[config.mk]
export PLATFORM = asap7
export DESIGN_NAME = vga_scanout_flat
export DESIGN_NICKNAME = d
export VERILOG_FILES = /design/src/rtl/vga_timing_pkg.sv /design/src/rtl/vga_scanout_if.sv /design/src/rtl/vga_timing_gen.sv /design/src/rtl/vga_scanout.sv /design/src/flat_wrapper.sv
export SDC_FILE = /design/constraint.sdc
export NUM_CORES = 1
export LEC_CHECK = 0
export BUFFER_PORTS_ARGS = -buffer_cell BUFx4_ASAP7_75t_R
export CAP_MARGIN = 15
export CORE_ASPECT_RATIO = 0.8
export CORE_MARGIN = 2
export CORE_UTILIZATION = 43
export CORNER = TC
export CTS_BUF_LIST = BUFx4_ASAP7_75t_R BUFx8_ASAP7_75t_R
export CTS_CLUSTER_DIAMETER = 15
export DETAILED_ROUTE_END_ITERATION = 8
export PLACE_DENSITY = 0.76
export SYNTH_ARGS = -nofsm -noshare
export SYNTH_HDL_FRONTEND = slang
export SYNTH_SLANG_ARGS = --single-unit
[constraint.sdc]
# times in ps, capacitances in fF
create_clock -name clk -period 550 [get_ports clk]
set_input_delay 27.5 -clock clk [delete_from_list [all_inputs] [get_ports clk]]
set_output_delay 27.5 -clock clk [all_outputs]
set_load 0.5 [all_outputs]
[src/rtl/vga_timing_pkg.sv]
// Shared VGA timing defaults, derived constants and datapath types for the scanout block.
package vga_timing_pkg;

  localparam int H_VISIBLE   = 640;
  localparam int H_FP        = 16;
  localparam int H_SYNC      = 96;
  localparam int H_BP        = 48;
  localparam int V_VISIBLE   = 480;
  localparam int V_FP        = 10;
  localparam int V_SYNC      = 2;
  localparam int V_BP        = 33;
  localparam int GUARD_LINES = 1;

  localparam int H_TOTAL   = H_VISIBLE + H_FP + H_SYNC + H_BP;
  localparam int V_TOTAL   = V_VISIBLE + V_FP + V_SYNC + V_BP;
  localparam int HS_START  = H_VISIBLE + H_FP;
  localparam int HS_END    = HS_START + H_SYNC - 1;
  localparam int VS_START  = V_VISIBLE + V_FP;
  localparam int VS_END    = VS_START + V_SYNC - 1;
  localparam int FB_PIXELS = H_VISIBLE * V_VISIBLE;

  localparam int CNT_W  = 10;
  localparam int ADDR_W = 19;

  typedef logic [2:0]        color_t;
  typedef logic [CNT_W-1:0]  cnt_t;
  typedef logic [ADDR_W-1:0] addr_t;

endpackage

[src/rtl/vga_scanout_if.sv]
// Renderer stream plus external dual-port frame buffer bus; master is the scanout block.
interface vga_scanout_if;
  import vga_timing_pkg::color_t;
  import vga_timing_pkg::addr_t;

  color_t color;
  addr_t  pixel_address;
  logic   VGA_ready;
  logic   fb_wr_en;
  addr_t  fb_wr_addr;
  color_t fb_wr_data;
  addr_t  fb_rd_addr;
  color_t fb_rd_data;

  modport master (
    input  color, pixel_address, fb_rd_data,
    output VGA_ready, fb_wr_en, fb_wr_addr, fb_wr_data, fb_rd_addr
  );

  modport slave (
    output color, pixel_address, fb_rd_data,
    input  VGA_ready, fb_wr_en, fb_wr_addr, fb_wr_data, fb_rd_addr
  );
endinterface

[src/rtl/vga_timing_gen.sv]
// Pixel-enable divider and h/v raster counters with stage-0 sync/active decode.
module vga_timing_gen
  import vga_timing_pkg::cnt_t;
#(
  parameter int H_VISIBLE = vga_timing_pkg::H_VISIBLE,
  parameter int H_FP      = vga_timing_pkg::H_FP,
  parameter int H_SYNC    = vga_timing_pkg::H_SYNC,
  parameter int H_BP      = vga_timing_pkg::H_BP,
  parameter int V_VISIBLE = vga_timing_pkg::V_VISIBLE,
  parameter int V_FP      = vga_timing_pkg::V_FP,
  parameter int V_SYNC    = vga_timing_pkg::V_SYNC,
  parameter int V_BP      = vga_timing_pkg::V_BP
) (
  input  logic clk,
  input  logic rst,
  output logic pix_en,
  output cnt_t h_cnt,
  output cnt_t v_cnt,
  output logic hs_raw,
  output logic vs_raw,
  output logic active,
  output logic frame_wrap
);

  localparam int H_TOTAL  = H_VISIBLE + H_FP + H_SYNC + H_BP;
  localparam int V_TOTAL  = V_VISIBLE + V_FP + V_SYNC + V_BP;
  localparam int HS_START = H_VISIBLE + H_FP;
  localparam int HS_END   = HS_START + H_SYNC - 1;
  localparam int VS_START = V_VISIBLE + V_FP;
  localparam int VS_END   = VS_START + V_SYNC - 1;

  logic pix_en_d, pix_en_q;
  cnt_t h_cnt_d, h_cnt_q;
  cnt_t v_cnt_d, v_cnt_q;
  logic h_last, v_last;

  always_comb begin
    h_last   = (h_cnt_q == cnt_t'(H_TOTAL - 1));
    v_last   = (v_cnt_q == cnt_t'(V_TOTAL - 1));
    pix_en_d = ~pix_en_q;
    h_cnt_d  = h_cnt_q;
    v_cnt_d  = v_cnt_q;
    if (pix_en_q) begin
      h_cnt_d = h_last ? '0 : h_cnt_q + cnt_t'(1);
      if (h_last)
        v_cnt_d = v_last ? '0 : v_cnt_q + cnt_t'(1);
    end
  end

  always_ff @(posedge clk) begin
    if (rst) begin
      pix_en_q <= 1'b0;
      h_cnt_q  <= '0;
      v_cnt_q  <= '0;
    end else begin
      pix_en_q <= pix_en_d;
      h_cnt_q  <= h_cnt_d;
      v_cnt_q  <= v_cnt_d;
    end
  end

  assign pix_en     = pix_en_q;
  assign h_cnt      = h_cnt_q;
  assign v_cnt      = v_cnt_q;
  assign hs_raw     = (h_cnt_q >= cnt_t'(HS_START)) && (h_cnt_q <= cnt_t'(HS_END));
  assign vs_raw     = (v_cnt_q >= cnt_t'(VS_START)) && (v_cnt_q <= cnt_t'(VS_END));
  assign active     = (h_cnt_q < cnt_t'(H_VISIBLE)) && (v_cnt_q < cnt_t'(V_VISIBLE));
  // True on the tick that takes the raster from the last pixel back to (0,0).
  assign frame_wrap = pix_en_q && h_last && v_last;

endmodule

[src/rtl/vga_scanout.sv]
// VGA scanout: read pipeline, vblank-gated frame buffer write path and registered VGA outputs.
module vga_scanout
  import vga_timing_pkg::color_t;
  import vga_timing_pkg::cnt_t;
  import vga_timing_pkg::addr_t;
#(
  parameter int H_VISIBLE   = vga_timing_pkg::H_VISIBLE,
  parameter int H_FP        = vga_timing_pkg::H_FP,
  parameter int H_SYNC      = vga_timing_pkg::H_SYNC,
  parameter int H_BP        = vga_timing_pkg::H_BP,
  parameter int V_VISIBLE   = vga_timing_pkg::V_VISIBLE,
  parameter int V_FP        = vga_timing_pkg::V_FP,
  parameter int V_SYNC      = vga_timing_pkg::V_SYNC,
  parameter int V_BP        = vga_timing_pkg::V_BP,
  parameter int GUARD_LINES = vga_timing_pkg::GUARD_LINES
) (
  input  logic          clk,
  input  logic          rst,
  vga_scanout_if.master bus,
  output logic          vga_hsync,
  output logic          vga_vsync,
  output logic          vga_red,
  output logic          vga_green,
  output logic          vga_blue,
  output logic          frame_start
);

  localparam int V_TOTAL   = V_VISIBLE + V_FP + V_SYNC + V_BP;
  localparam int WIN_FIRST = V_VISIBLE;
  localparam int WIN_LAST  = V_TOTAL - 1 - GUARD_LINES;
  localparam int FB_PIXELS = H_VISIBLE * V_VISIBLE;

  logic pix_en, hs_raw, vs_raw, active, frame_wrap;
  cnt_t h_cnt, v_cnt;

  vga_timing_gen #(
    .H_VISIBLE (H_VISIBLE),
    .H_FP      (H_FP),
    .H_SYNC    (H_SYNC),
    .H_BP      (H_BP),
    .V_VISIBLE (V_VISIBLE),
    .V_FP      (V_FP),
    .V_SYNC    (V_SYNC),
    .V_BP      (V_BP)
  ) u_tg (
    .clk        (clk),
    .rst        (rst),
    .pix_en     (pix_en),
    .h_cnt      (h_cnt),
    .v_cnt      (v_cnt),
    .hs_raw     (hs_raw),
    .vs_raw     (vs_raw),
    .active     (active),
    .frame_wrap (frame_wrap)
  );

  // y*640 as two shifts at the native width; generic multiply for other geometries.
  addr_t rd_addr_calc;
  generate
    if (H_VISIBLE == 640) begin : g_shift
      assign rd_addr_calc = (addr_t'(v_cnt) << 9) + (addr_t'(v_cnt) << 7) + addr_t'(h_cnt);
    end else begin : g_mul
      assign rd_addr_calc = addr_t'(v_cnt) * addr_t'(H_VISIBLE) + addr_t'(h_cnt);
    end
  endgenerate

  // Stage 1 registers flags alongside the read address; the output
  // register then meets the RAM data one tick later (second delay).
  addr_t  rd_addr_d,  rd_addr_q;
  logic   hs_d1_d,    hs_d1_q;
  logic   vs_d1_d,    vs_d1_q;
  logic   act_d1_d,   act_d1_q;
  logic   hsync_d,    hsync_q;
  logic   vsync_d,    vsync_q;
  color_t rgb_d,      rgb_q;
  logic   ready_d,    ready_q;
  logic   wr_en_d,    wr_en_q;
  addr_t  wr_addr_d,  wr_addr_q;
  color_t wr_data_d,  wr_data_q;
  logic   fstart_d,   fstart_q;

  always_comb begin
    rd_addr_d = rd_addr_q;
    hs_d1_d   = hs_d1_q;
    vs_d1_d   = vs_d1_q;
    act_d1_d  = act_d1_q;
    hsync_d   = hsync_q;
    vsync_d   = vsync_q;
    rgb_d     = rgb_q;
    if (pix_en) begin
      rd_addr_d = rd_addr_calc;
      hs_d1_d   = hs_raw;
      vs_d1_d   = vs_raw;
      act_d1_d  = active;
      hsync_d   = ~hs_d1_q;
      vsync_d   = ~vs_d1_q;
      rgb_d     = act_d1_q ? bus.fb_rd_data : '0;
    end
    // Write window lives entirely in vertical blanking, so reads never collide.
    ready_d   = (v_cnt >= cnt_t'(WIN_FIRST)) && (v_cnt <= cnt_t'(WIN_LAST));
    wr_en_d   = ready_q && (bus.pixel_address < addr_t'(FB_PIXELS));
    wr_addr_d = bus.pixel_address;
    wr_data_d = bus.color;
    fstart_d  = frame_wrap;
  end

  always_ff @(posedge clk) begin
    if (rst) begin
      rd_addr_q <= '0;
      hs_d1_q   <= 1'b0;
      vs_d1_q   <= 1'b0;
      act_d1_q  <= 1'b0;
      hsync_q   <= 1'b1;
      vsync_q   <= 1'b1;
      rgb_q     <= '0;
      ready_q   <= 1'b0;
      wr_en_q   <= 1'b0;
      wr_addr_q <= '0;
      wr_data_q <= '0;
      fstart_q  <= 1'b0;
    end else begin
      rd_addr_q <= rd_addr_d;
      hs_d1_q   <= hs_d1_d;
      vs_d1_q   <= vs_d1_d;
      act_d1_q  <= act_d1_d;
      hsync_q   <= hsync_d;
      vsync_q   <= vsync_d;
      rgb_q     <= rgb_d;
      ready_q   <= ready_d;
      wr_en_q   <= wr_en_d;
      wr_addr_q <= wr_addr_d;
      wr_data_q <= wr_data_d;
      fstart_q  <= fstart_d;
    end
  end

  assign bus.VGA_ready  = ready_q;
  assign bus.fb_wr_en   = wr_en_q;
  assign bus.fb_wr_addr = wr_addr_q;
  assign bus.fb_wr_data = wr_data_q;
  assign bus.fb_rd_addr = rd_addr_q;
  assign vga_hsync      = hsync_q;
  assign vga_vsync      = vsync_q;
  assign vga_red        = rgb_q[2];
  assign vga_green      = rgb_q[1];
  assign vga_blue       = rgb_q[0];
  assign frame_start    = fstart_q;

endmodule

[src/flat_wrapper.sv]
// flat-port wrapper written by rule: the top's interface ports become plain ports
module vga_scanout_flat import vga_timing_pkg::color_t; import vga_timing_pkg::cnt_t; import vga_timing_pkg::addr_t;
#(
  parameter int H_VISIBLE   = vga_timing_pkg::H_VISIBLE,
  parameter int H_FP        = vga_timing_pkg::H_FP,
  parameter int H_SYNC      = vga_timing_pkg::H_SYNC,
  parameter int H_BP        = vga_timing_pkg::H_BP,
  parameter int V_VISIBLE   = vga_timing_pkg::V_VISIBLE,
  parameter int V_FP        = vga_timing_pkg::V_FP,
  parameter int V_SYNC      = vga_timing_pkg::V_SYNC,
  parameter int V_BP        = vga_timing_pkg::V_BP,
  parameter int GUARD_LINES = vga_timing_pkg::GUARD_LINES
)
  (clk, rst, vga_hsync, vga_vsync, vga_red, vga_green, vga_blue, frame_start, bus_color, bus_pixel_address, bus_fb_rd_data, bus_VGA_ready, bus_fb_wr_en, bus_fb_wr_addr, bus_fb_wr_data, bus_fb_rd_addr);
  vga_scanout_if bus_i ();
  input  logic clk;
  input  logic rst;
  output logic vga_hsync;
  output logic vga_vsync;
  output logic vga_red;
  output logic vga_green;
  output logic vga_blue;
  output logic frame_start;
  input wire logic [$bits(bus_i.color)-1:0] bus_color;
  input wire logic [$bits(bus_i.pixel_address)-1:0] bus_pixel_address;
  input wire logic [$bits(bus_i.fb_rd_data)-1:0] bus_fb_rd_data;
  output wire logic [$bits(bus_i.VGA_ready)-1:0] bus_VGA_ready;
  output wire logic [$bits(bus_i.fb_wr_en)-1:0] bus_fb_wr_en;
  output wire logic [$bits(bus_i.fb_wr_addr)-1:0] bus_fb_wr_addr;
  output wire logic [$bits(bus_i.fb_wr_data)-1:0] bus_fb_wr_data;
  output wire logic [$bits(bus_i.fb_rd_addr)-1:0] bus_fb_rd_addr;
  assign bus_i.color = bus_color;
  assign bus_i.pixel_address = bus_pixel_address;
  assign bus_i.fb_rd_data = bus_fb_rd_data;
  assign bus_VGA_ready = bus_i.VGA_ready;
  assign bus_fb_wr_en = bus_i.fb_wr_en;
  assign bus_fb_wr_addr = bus_i.fb_wr_addr;
  assign bus_fb_wr_data = bus_i.fb_wr_data;
  assign bus_fb_rd_addr = bus_i.fb_rd_addr;
  vga_scanout #(.H_VISIBLE(H_VISIBLE), .H_FP(H_FP), .H_SYNC(H_SYNC), .H_BP(H_BP), .V_VISIBLE(V_VISIBLE), .V_FP(V_FP), .V_SYNC(V_SYNC), .V_BP(V_BP), .GUARD_LINES(GUARD_LINES)) u_core (.clk(clk), .rst(rst), .bus(bus_i), .vga_hsync(vga_hsync), .vga_vsync(vga_vsync), .vga_red(vga_red), .vga_green(vga_green), .vga_blue(vga_blue), .frame_start(frame_start));
endmodule
Yosys cells after proc, flatten, opt, wreduce, memory -nomap -nowiden
Cells that the tools add are included.
Storage, ports and cells
  bits of input ports: 27
  logic and storage cells: 44
  latch bits: 0
  memories kept: 0
  output and inout port bits: 49
  RAM bits: 0
  register bits: 73
  memory bits (read-only): 0
Operators by class
  reductions and logical operators: 8
  equal/unequal tests: 2
  divide/modulo/power cells: 0
  muxes and demuxes: 3
  bitwise operators: 3
  add/subtract/negate cells: 4
  multipliers: 0
  shift operators: 0
  magnitude comparators: 9
Operators by type and width (number)
  $add A10 B1 Y10 const B: 2
  $eq A10 B10 Y1 const B: 2
  $ge A10 B9 Y1 const B: 2
  $le A10 B10 Y1 const B: 2
  $mux W10: 2
  $add A19 B10 Y19: 1
  $add A19 B17 Y19: 1
  $lt A19 B19 Y1 const B: 1
  $ge A10 B10 Y1 const B: 1
  $le A10 B9 Y1 const B: 1
  $lt A10 B10 Y1 const B: 1
  $lt A10 B9 Y1 const B: 1
  $logic_and A1 B1 Y1: 7
  $mux W3: 1
  $not A1 Y1: 3
  $reduce_and A2 Y1: 1

Longest topological paths before layout
Gate-level depths: netlist (run 1).
  depth in word-level cells: 3
  mapped depth: 12

By module
A second synthesis (run 1) with hierarchy kept.
Unflattened totals
  cell total of the unflattened synthesis: 487
  area total of the unflattened synthesis: 59.880 um^2
By module, submodules not included
  vga_scanout: instances 1, cells an instance 348, area an instance 42.501 um^2
  vga_timing_gen: instances 1, cells an instance 139, area an instance 17.379 um^2

Worst setup path after synthesis (run 1)
OpenSTA, ideal clock, no wires.
  kind: register to register
  start: reg u_core.u_tg.h_cnt_q[9] (netlist: u_core.u_tg.h_cnt[9])
  end: reg u_core.rd_addr_q[15] (netlist: u_core.bus.fb_rd_addr[15])
  path slack: 162.5 ps
  setup time: 20.3 ps
  path buffers: 0
  clock period less this slack: 387.5 ps
  data arrival time: 367.2 ps
  cell stages (with the launch flop): 10
  cells stage by stage: DFFHQNx1 FAx1 AND2x2 INVx1 FAx1 AO22x1 AO22x1 AO21x1 XOR2x2 AO22x1
Between the ends
  cells in the longest elaborated chain, start to end: 1
RTL lines
  start, declared: line vga_timing_gen.sv:33  | cnt_t h_cnt_d, h_cnt_q;
  start signal, assigned: line vga_timing_gen.sv:57  | h_cnt_q <= h_cnt_d;
  $add A19 B10 Y19: line vga_scanout.sv:61  | assign rd_addr_calc = (addr_t'(v_cnt) << 9) + (addr_t'(v_cnt) << 7) + addr_t'(h_cnt);
  end signal, assigned: line vga_scanout.sv:122  | rd_addr_q <= rd_addr_d;
  end, declared: line vga_scanout.sv:69  | addr_t rd_addr_d, rd_addr_q;
Every way passes these cells.
A chain may end at the register's enable or synchronous reset.

Worst setup path in the final report (run 1)
  start: reg u_core.u_tg.v_cnt_q[0] (netlist: u_core.u_tg.v_cnt[0])
  end: reg u_core.rd_addr_q[15] (netlist: u_core.bus.fb_rd_addr[15])
Between the ends
  cells in the longest elaborated chain, start to end: 2
RTL lines
  start, declared: line vga_timing_gen.sv:34  | cnt_t v_cnt_d, v_cnt_q;
  start signal, assigned: line vga_timing_gen.sv:58  | v_cnt_q <= v_cnt_d;
  $add A19 B17 Y19: line vga_scanout.sv:61
  $add A19 B10 Y19: line vga_scanout.sv:61
Every way passes these cells.

==> results.md, run 1 <==
- R2R Path End: u_core.bus.fb_rd_addr[15]
- Row cnt: 36
- H-tree depth: 3
- Syn Area/Cell: 0.128 µm²
- Largest net degree at the start of global routing: 30
- WHS Path Cells: 3
- Die H: 13.9 µm
- Initial Utilization: 0.440
- Die area: 227 µm²
- Worst slew pin tran: 156 ps
- Post-synth top area cell: DFFHQNx1
- Setup Crit Path Kind: reg -> reg
- Reg2Reg Depth: 9
- Sink Count: 73
- Flops & latches, synth: 73
- Syn_nets: 442
- Ant. Diodes: 0
- Xor/xnor cell area share of the yosys netlist: 0.0836
- Simple-gate share of the synthesized area: 0.246
- Seq/Total Area, Yosys: 0.406
- Area share of fa/ha/maj cells after synthesis: 0.0256
- # fillers: 570
- GR Util All Layers: 0.0550
- Number of max-cap violations: 0
- Final nets: 530
- Post-Syn Area: 52.5 µm²
- Non-filler instance count after layout: 576
- Overall power: 0.000291 W
- Layout cell share with drive strength beyond 1: 0.446
- DRC Markers: 0
- Leakage: 63.0 nW
- Final worst-path cycle share: 0.784
- Max Clock Freq: 2.32 GHz
- Status: complete, no violations
- CTS root buffer: BUFx4
- Worst Hold Launch: bus_pixel_address[10]
- DRT antenna net count: 0
- Setup TNS: 0 ps
- Clock transition at path regs: 25 ps
- Post-synthesis compound-gate area fraction: 0.144
- Fin worst setup slack: 119 ps
- DR vias: 3538
- Horiz. Die Dim: 16.4 µm
- Max Root-Sink Buffers: 2
- Crit. End Element: register
- First-pass GRT wire length: 1.65 mm
- Post-CTS setup buffers: 0
- Final slew viol count: 0
- Hold Vio Cnt, Final: 0
- Hold path endpoint: u_core.bus.fb_wr_addr[10]
- Layout area overhead: 21.6%
- Tmin final: 431 ps
- Total congestion overflow: 0
- DR WL/cell: 1.77 µm
- Drt first pass iters: 3
- CTS tree: built
- Worst Hold Class: in -> reg
- Final Skew: 5.21 ps
- HPWL Detailed: 783 µm
- TritonCTS Buffers: 9
- Synth top area share: 0.406
- Placed cells: 537
- Main combinational cell family by area after synthesis: simple AND/OR/NAND/NOR gates
- Worst VDD drop: 0.00135 V
- Worst skew pair latency: 64 ps
- I/O Buffers: 75
- Required time worst endpoint: 600 ps
- Vias per cell: 6.14
- Worst reg-to-reg setup slack: 119 ps
- Synth Instances: 411
- RSZ-0062 raised after global routing: no
- Synth Warn #: 1
- Rel. slew slack: 0.513
- Pre-CTS WS: 121 ps
- R2R Path Start: u_core.u_tg.v_cnt[0]
- Hold Buf Count CTS: 23
- Post-Route WL: 1.02 mm
- Power density cells: 4560 mW/mm²
- Largest cells by area after synthesis: DFFHQNx1 (41%), AND2x2 (7.2%), INVx1 (5.9%)
- Final setup viols: 0
- CP Launch Type: register
- Top Ports: 76
- CTS resizes: 0
- Worst Path Arrival: 482 ps
- Gpl congestion: 0.563
- Vias in the first global route: 3285
- Initial drt markers: 64
- Crit path max fanout: 8
- Core area: 119 µm²
- Post-synth cell types: 31
-- worst max-delay path by stage --
stage,from,slack (ps),end
final,u_core.u_tg.v_cnt[0],119,u_core.bus.fb_rd_addr[15]
after global routing,u_core.u_tg.v_cnt[0],103,u_core.bus.fb_rd_addr[15]
after CTS,u_core.u_tg.v_cnt[0],122,u_core.bus.fb_rd_addr[15]
after detailed placement,u_core.u_tg.v_cnt[0],121,u_core.bus.fb_rd_addr[15]
after global placement,u_core.u_tg.v_cnt[0],134,u_core.bus.fb_rd_addr[15]
after floorplan,u_core.u_tg.h_cnt[9],163,u_core.bus.fb_rd_addr[15]
-- critical path, cell delays in order, from the launching register on --
cell and delay, ps:
DFFHQNx1 86, FAx1 94, AND2x2 38, INVx1 18
FAx1 29, AO22x1 32, AO22x1 31, AO21x1 30
XOR2x2 36, AO22x1 21
-- logic make-up (layout without fill, tap and decap cells) --
logic type / Yosys count / count (layout)
buffers and inverters: 95 / 188
and+or+nand+nor: 145 / 145
DFF: 73 / 73
xor gates and xnor gates: 27 / 27
AOI/OAI and AO/OA: 63 / 63
adders and majority gates: 8 / 8
-- layout by cell type (no fill, tap or decap), types with 2 or more instances in the layout --
master and instances:
OA21x2 6, XNOR2x2 16, AO221x1 4, AOI211x1 3, AND2x2 43, FAx1 4
BUFx3 3, AO32x1 5, AND3x1 19, DFFHQNx1 73, BUFx4 85, INVx4 2
BUFx2 23, OA211x2 12, AO22x1 8, AND5x1 2, MAJx2 4, AO21x1 13
OR3x1 12, XOR2x2 7, OAI21x1 7, NAND2x1 23, XNOR2x1 4, OR4x1 7
NOR2x1 21, INVx1 71, OR2x2 17
-- cell type report --
cell class / count / area [µm²] / share of cell area
multi-input combinational: 243 / 26.2 / 0.410
sequential: 73 / 21.3 / 0.334
timing repair buffer: 101 / 9.59 / 0.150
inverter: 71 / 3.11 / 0.0487
tap: 72 / 2.10 / 0.0329
clock buffer: 10 / 1.02 / 0.0160
clock inverter: 6 / 0.525 / 0.00822
-- per-stage QoR --
stage | hold WS, ps | area [µm²] | util
after floorplan | 33.5 | 52.5 | -
after global routing | 1.49 | 63.8 | 0.536
after CTS | 3.11 | 63.8 | 0.536
after detailed placement | 58.1 | 60.6 | 0.509
after global placement | 58.0 | 60.6 | 0.509
final | 4.42 | 63.8 | 0.536
-- registers in the layout, summed over array words and instances, names as in the netlist --
| signal | count |
|---|---|
| u_core.bus.fb_rd_addr | 19 |
| u_core.rgb_q | 3 |
| u_core.frame_start | 1 |
| u_core.vs_d1_q | 1 |
| u_core.u_tg.h_cnt | 10 |
| u_core.bus.VGA_ready | 1 |
| u_core.u_tg.pix_en | 1 |
| u_core.u_tg.v_cnt | 10 |
| u_core.bus.fb_wr_data | 3 |
| u_core.bus.fb_wr_en | 1 |
| u_core.vga_vsync | 1 |
| u_core.bus.fb_wr_addr | 19 |
| u_core.vga_hsync | 1 |
| u_core.act_d1_q | 1 |
| u_core.hs_d1_q | 1 |
-- cells in the mapped netlist --
| library cell | number |
|---|---|
| AOI21x1 | 1 |
| OAI21x1 | 7 |
| OAI22x1 | 1 |
| AO211x2 | 1 |
| AO21x1 | 13 |
| OR2x2 | 17 |
| OA21x2 | 6 |
| INVx1 | 71 |
| AND2x2 | 43 |
| AND2x4 | 1 |
| AO221x1 | 4 |
| AO32x1 | 5 |
| AOI221x1 | 1 |
| DFFHQNx1 | 73 |
| OR4x1 | 7 |
| NAND2x1 | 23 |
| BUFx6f | 2 |
| XNOR2x1 | 4 |
| NOR2x1 | 21 |
| MAJx2 | 4 |
| AND5x1 | 2 |
| AOI211x1 | 3 |
| XOR2x2 | 7 |
| OR3x1 | 12 |
| BUFx2 | 22 |
| OA22x2 | 1 |
| AO22x1 | 8 |
| XNOR2x2 | 16 |
| AND3x1 | 19 |
| FAx1 | 4 |
| OA211x2 | 12 |
-- routing by layer --
metal	wire, µm	up-vias	track usage
M3	439	175	0.0981
M2	443	1847	0.136
M7	0	-	0
M5	38	0	0.0201
M4	101	49	0.0155
M6	0	0	0
M1	-	1467	-
-- where the power goes --
group / internal (W) / leakage, nW / total [W] / switching [W]
combinational: 0.0000193 / 44.9 / 0.0000311 / 0.0000118
sequential: 0.000160 / 16.2 / 0.000163 / 0.00000207
clock: 0.0000380 / 1.81 / 0.0000974 / 0.0000594
total: 0.000218 / 63.0 / 0.000291 / 0.0000732
Note: power is estimated with default switching activity, not from simulation.
==> run 2, diff against run 1 <==
Clock period 550 ps to 430 ps, I/O delays scaled along.
==> results.md, run 2 (synthesis results as in run 1) <==
- Status: complete, no violations
- Power density cells: 5630 mW/mm²
- Rel. slew slack: 0.533
- Most frequent cells in the layout: BUFx4 (86), DFFHQNx1 (73), INVx1 (71)
- Drt first pass iters: 4
- Required time worst endpoint: 480 ps
- Worst Hold Launch: bus_pixel_address[18]
- CP max stage cell: FAx1
- Final nets: 562
- Critical-path cell list: FAx1, AND2x2, INVx1, FAx1, AO22x1, AO22x1, AO21x1, XOR2x2, AO22x1
- Pint: 0.000283 W
- H-tree depth: 3
- Final worst-path cycle share: 0.957
- Final slew viol count: 0
- Post-Route WL: 1.06 mm
- Die area: 227 µm²
- NetSw: 0.0000901 W
- Initial Utilization: 0.440
- DRC Markers: 0
- FF/Latch Area: 21.3 µm²
- Crit path max fanout: 5
- Max Root-Sink Buffers: 2
- Hold path endpoint: u_core.bus.fb_wr_addr[18]
- M3 wire length: 482 µm
- Fin worst setup slack: 18.6 ps
- Worst slew pin tran: 150 ps
- Setup Crit Path Kind: reg -> reg
- Hold Vio Cnt, Final: 0
- Switching part of the total power: 0.242
- Clock share of power: 0.326
- WHS Path Cells: 3
- Die H: 13.9 µm
- DRT antenna net count: 0
- First-pass GRT wire length: 1.69 mm
- I/O Buffers: 75
- Setup TNS: 0 ps
- DR WL/cell: 1.74 µm
- DR vias: 3626
- Combinational power share: 0.116
- Non-filler instance count after layout: 608
- R2R Path End: u_core.bus.fb_rd_addr[15]
- Layout area overhead: 26.2%
- Layout cell share with drive strength beyond 1: 0.479
- Seq pwr share: 0.558
- CTS resizes: 0
- Row cnt: 36
- Initial drt markers: 94
- Core area: 119 µm²
- Gpl congestion: 0.555
- Crit. End Element: register
- Worst VDD drop: 0.00149 V
- M4 WL: 106 µm
- Most common cell after layout, fill and taps aside: BUFx4
- Number of max-cap violations: 0
- DRT M2 WL: 437 µm
- Core Util, Final: 0.556
- Vias per cell: 5.96
- CP Buf/Inv Count: 1
- Final setup viols: 0
- Clock transition at path regs: 24 ps
- Largest net degree at the start of global routing: 48
- CP delay by family, top: adder cells
- Pre-CTS WS: 19.4 ps
- Leakage: 66.2 nW
- Worst Path Arrival: 462 ps
- CTS tree: built
- Tmin final: 411 ps
- Reg2Reg Depth: 9
- Finished Cell Area: 66.2 µm²
- Vias in the first global route: 3467
- Final Skew: 4.60 ps
- TritonCTS Buffers: 9
- Worst skew pair latency: 63 ps
- Placed cells: 545
- Top Ports: 76
- CTS root buffer: BUFx4
- DP Area: 61.3 µm²
- GR Util All Layers: 0.0568
- Horiz. Die Dim: 16.4 µm
- R2R Path Start: u_core.u_tg.h_cnt[9]
- Total congestion overflow: 0
- CP most frequent cell: AO22x1
- CP Launch Type: register
- Area taken by multi-input logic gates: 26.2 µm²
- Sink Count: 73
- Max Clock Freq: 2.43 GHz
- HPWL Detailed: 784 µm
- Worst Hold Class: in -> reg
- Ant. Diodes: 0
- Worst reg-to-reg setup slack: 19 ps
- # fillers: 561
- Max incr delay on CP: 87 ps
- RSZ-0062 raised after global routing: no
[run 2: changes by cell type in the layout (fill, tap and decap cells not counted), sizes merged]
cell and change:
BUF +33, INV -1
[run 2: worst register-to-register path, stage delays in order (launching register included)]
cell,delay (ps)
DFFHQNx1,75
FAx1,88
AND2x2,38
INVx1,18
FAx1,30
AO22x1,33
AO22x1,30
AO21x1,30
XOR2x2,37
AO22x1,21
[run 2: metal layers]
metal  up-vias  part of all wire  global-route usage
M7           -                 0                   0
M6           0                 0                   0
M5           0             0.031              0.0189
M4          41              0.10              0.0184
M3         169              0.45               0.108
M2        1886              0.41               0.132
M1        1530                 -                   -
[run 2: final cells by class]
class                   instances  share of cell area
clock inverters                 5             0.00572
well taps                      72              0.0317
multi-input cells             243               0.395
inverters                      71              0.0469
clock buffers                  11              0.0170
flip-flops and latches         73               0.321
repair buffers                133               0.182
[run 2: worst max-delay path by stage]
stage	startpoint	to	slack, ps	cells after the start
final	u_core.u_tg.h_cnt[9]	u_core.bus.fb_rd_addr[15]	19	9
after global routing	u_core.u_tg.h_cnt[9]	u_core.bus.fb_rd_addr[15]	3	9
after CTS	u_core.u_tg.h_cnt[9]	u_core.bus.fb_rd_addr[15]	21	9
after detailed placement	u_core.u_tg.h_cnt[9]	u_core.bus.fb_rd_addr[15]	19	9
after global placement	u_core.u_tg.h_cnt[9]	u_core.bus.fb_rd_addr[15]	29	9
after floorplan	u_core.u_tg.h_cnt[9]	u_core.bus.fb_rd_addr[15]	43	9
[run 2: power groups by stage]
stage / Sequential, W / Combinational [W] / Clock (W)
CTS: 0.000208 / 0.0000424 / 0.000124
floorplan: 0.000216 / 0.0000196 / 0
finish: 0.000208 / 0.0000434 / 0.000122
detailed placement: 0.000216 / 0.0000364 / 0
global placement: 0.000216 / 0.0000363 / 0
global route: 0.000208 / 0.0000459 / 0.000130
[run 2: per-stage QoR]
stage                     hold slack [ps]  power [W]
after global routing                0.244   0.000384
after detailed placement             52.2   0.000253
after floorplan                      27.5   0.000236
after global placement               52.0   0.000252
final                                3.84   0.000373
after CTS                           0.351   0.000374
[run 2: what timing repair did]
item | in CTS | in global routing
setup endpoints to repair | 0 | 0
hold endpoints to repair | 28 | 9
hold buffers | 38 | 9
setup buffers | 0 | 0
==> run 3, diff against run 2 <==
Settings changed: CORE_ASPECT_RATIO 0.8 to default.
==> results.md, run 3 (synthesis results as in run 1) <==
- Status: complete, no violations
- CP most frequent cell: AO22x1
- Final Skew: 3.73 ps
- Max Clock Freq: 2.48 GHz
- Row cnt: 40
- CTS tree: built
- Vias per cell: 6.03
- DRT antenna net count: 0
- Placed cells: 554
- Critical-path cell list: FAx1, AND2x2, INVx1, FAx1, AO22x1, AO22x1, AO21x1, XOR2x2, AO22x1
- CP Buf/Inv Count: 1
- Crit. End Element: register
- Worst reg-to-reg setup slack: 27 ps
- Setup TNS: 0 ps
- Initial drt markers: 55
- Final setup viols: 0
- DR vias: 3721
- Worst slew pin tran: 173 ps
- RSZ-0062 raised after global routing: no
- CP delay by family, top: adder cells
- Vias in the first global route: 3540
- Number of max-cap violations: 0
- Max Root-Sink Buffers: 2
- DRT M2 WL: 453 µm
- Most frequent cells in the layout: BUFx4 (84), DFFHQNx1 (73), INVx1 (71)
- HPWL Detailed: 806 µm
- First-pass GRT wire length: 1.71 mm
- Power density cells: 5600 mW/mm²
- Final nets: 564
- GR Util All Layers: 0.0576
- Top Ports: 76
- CTS root buffer: BUFx4
- Setup Crit Path Kind: reg -> reg
- Layout area overhead: 26.9%
- M4 WL: 102 µm
- Final slew viol count: 0
- Worst VDD drop: 0.00340 V
- Sink Count: 73
- # fillers: 574
- Overall power: 0.000373 W
- Area taken by multi-input logic gates: 26.2 µm²
- Initial Utilization: 0.443
- Largest net degree at the start of global routing: 30
- M3 wire length: 487 µm
- Required time worst endpoint: 481 ps
- Drt first pass iters: 4
- Total congestion overflow: 0
- DRC Markers: 0
- Rel. slew slack: 0.458
- Gpl congestion: 0.575
- Ant. Diodes: 0
- Die area: 226 µm²
- H-tree depth: 3
- Most common cell after layout, fill and taps aside: BUFx4
- Non-filler instance count after layout: 617
- I/O Buffers: 75
- Core area: 118 µm²
- Leakage: 66.5 nW
- CP max stage cell: FAx1
- Tmin final: 403 ps
- Clock transition at path regs: 23 ps
- Horiz. Die Dim: 15.0 µm
- TritonCTS Buffers: 9
- Crit path max fanout: 4
- DR WL/cell: 1.74 µm
- Layout cell share with drive strength beyond 1: 0.480
- Hold Vio Cnt, Final: 0
- Core Util, Final: 0.562
- CP Launch Type: register
- Worst skew pair latency: 63 ps
- Max incr delay on CP: 85 ps
- Die H: 15.0 µm
- Worst Hold Class: in -> reg
- Post-CTS setup buffers: 0
- Final worst-path cycle share: 0.937
- FF/Latch Area: 21.3 µm²
- Worst Path Arrival: 454 ps
- Post-Route WL: 1.07 mm
-- run 3: cell count changes in the layout (fill, tap and decap cells not counted), sizes merged --
cell  before  now
BUF      144  145
-- run 3: final timing paths --
kind | from | end | depth (start not counted)
max | u_core.u_tg.v_cnt[0] | u_core.bus.fb_rd_addr[15] | 9
min | rst | u_core.bus.fb_rd_addr[13] | 3
max reg2reg | u_core.u_tg.v_cnt[0] | u_core.bus.fb_rd_addr[15] | 9
min reg2reg | u_core.u_tg.h_cnt[0] | u_core.bus.fb_rd_addr[0] | 1
-- run 3: what timing repair did --
action,in CTS,in global routing
resized for setup,0,0
hold buffers,41,7
endpoints found under the hold margin,30,7
setup endpoints to repair,0,0
-- run 3: cell type report --
type	count	area share
clock inverter	5	0.00569
multi-input combinational	243	0.393
clock buffer	10	0.0164
sequential	73	0.320
inverter	71	0.0466
tap	80	0.0350
timing repair buffer	135	0.183
-- run 3: through the flow --
stage,instance area [µm²],setup slack [ps],hold WS (ps)
finish,66.6,27.1,3.32
global route,66.6,15.3,0.621
CTS,66.1,28.9,0.0433
detailed placement,61.6,28.5,52.1
global placement,61.6,39.3,52.0
floorplan,52.5,42.5,27.5
-- run 3: power by group --
part / switching [W] / internal, W / total [W] / leakage (nW)
combinational: 0.0000162 / 0.0000275 / 0.0000437 / 48.5
sequential: 0.00000264 / 0.000205 / 0.000208 / 16.2
clock: 0.0000709 / 0.0000500 / 0.000121 / 1.72
total: 0.0000897 / 0.000283 / 0.000373 / 66.5
-- run 3: tightest hold or removal path: cells and delay by family --
| family | cells | cell delay [ps] |
|---|---|---|
| buffers and inverters | 2 | 45 |
| and+or+nand+nor | 1 | 14 |
-- run 3: per-layer routing --
metal  part of all wire  global-route usage  vias up
M1                    -                   -     1534
M2                 0.42               0.130     1981
M3                 0.45               0.108      172
M4                0.095              0.0250       32
M5                0.026              0.0189        2
M6                    0                   0        0
M7                    0                   0        -
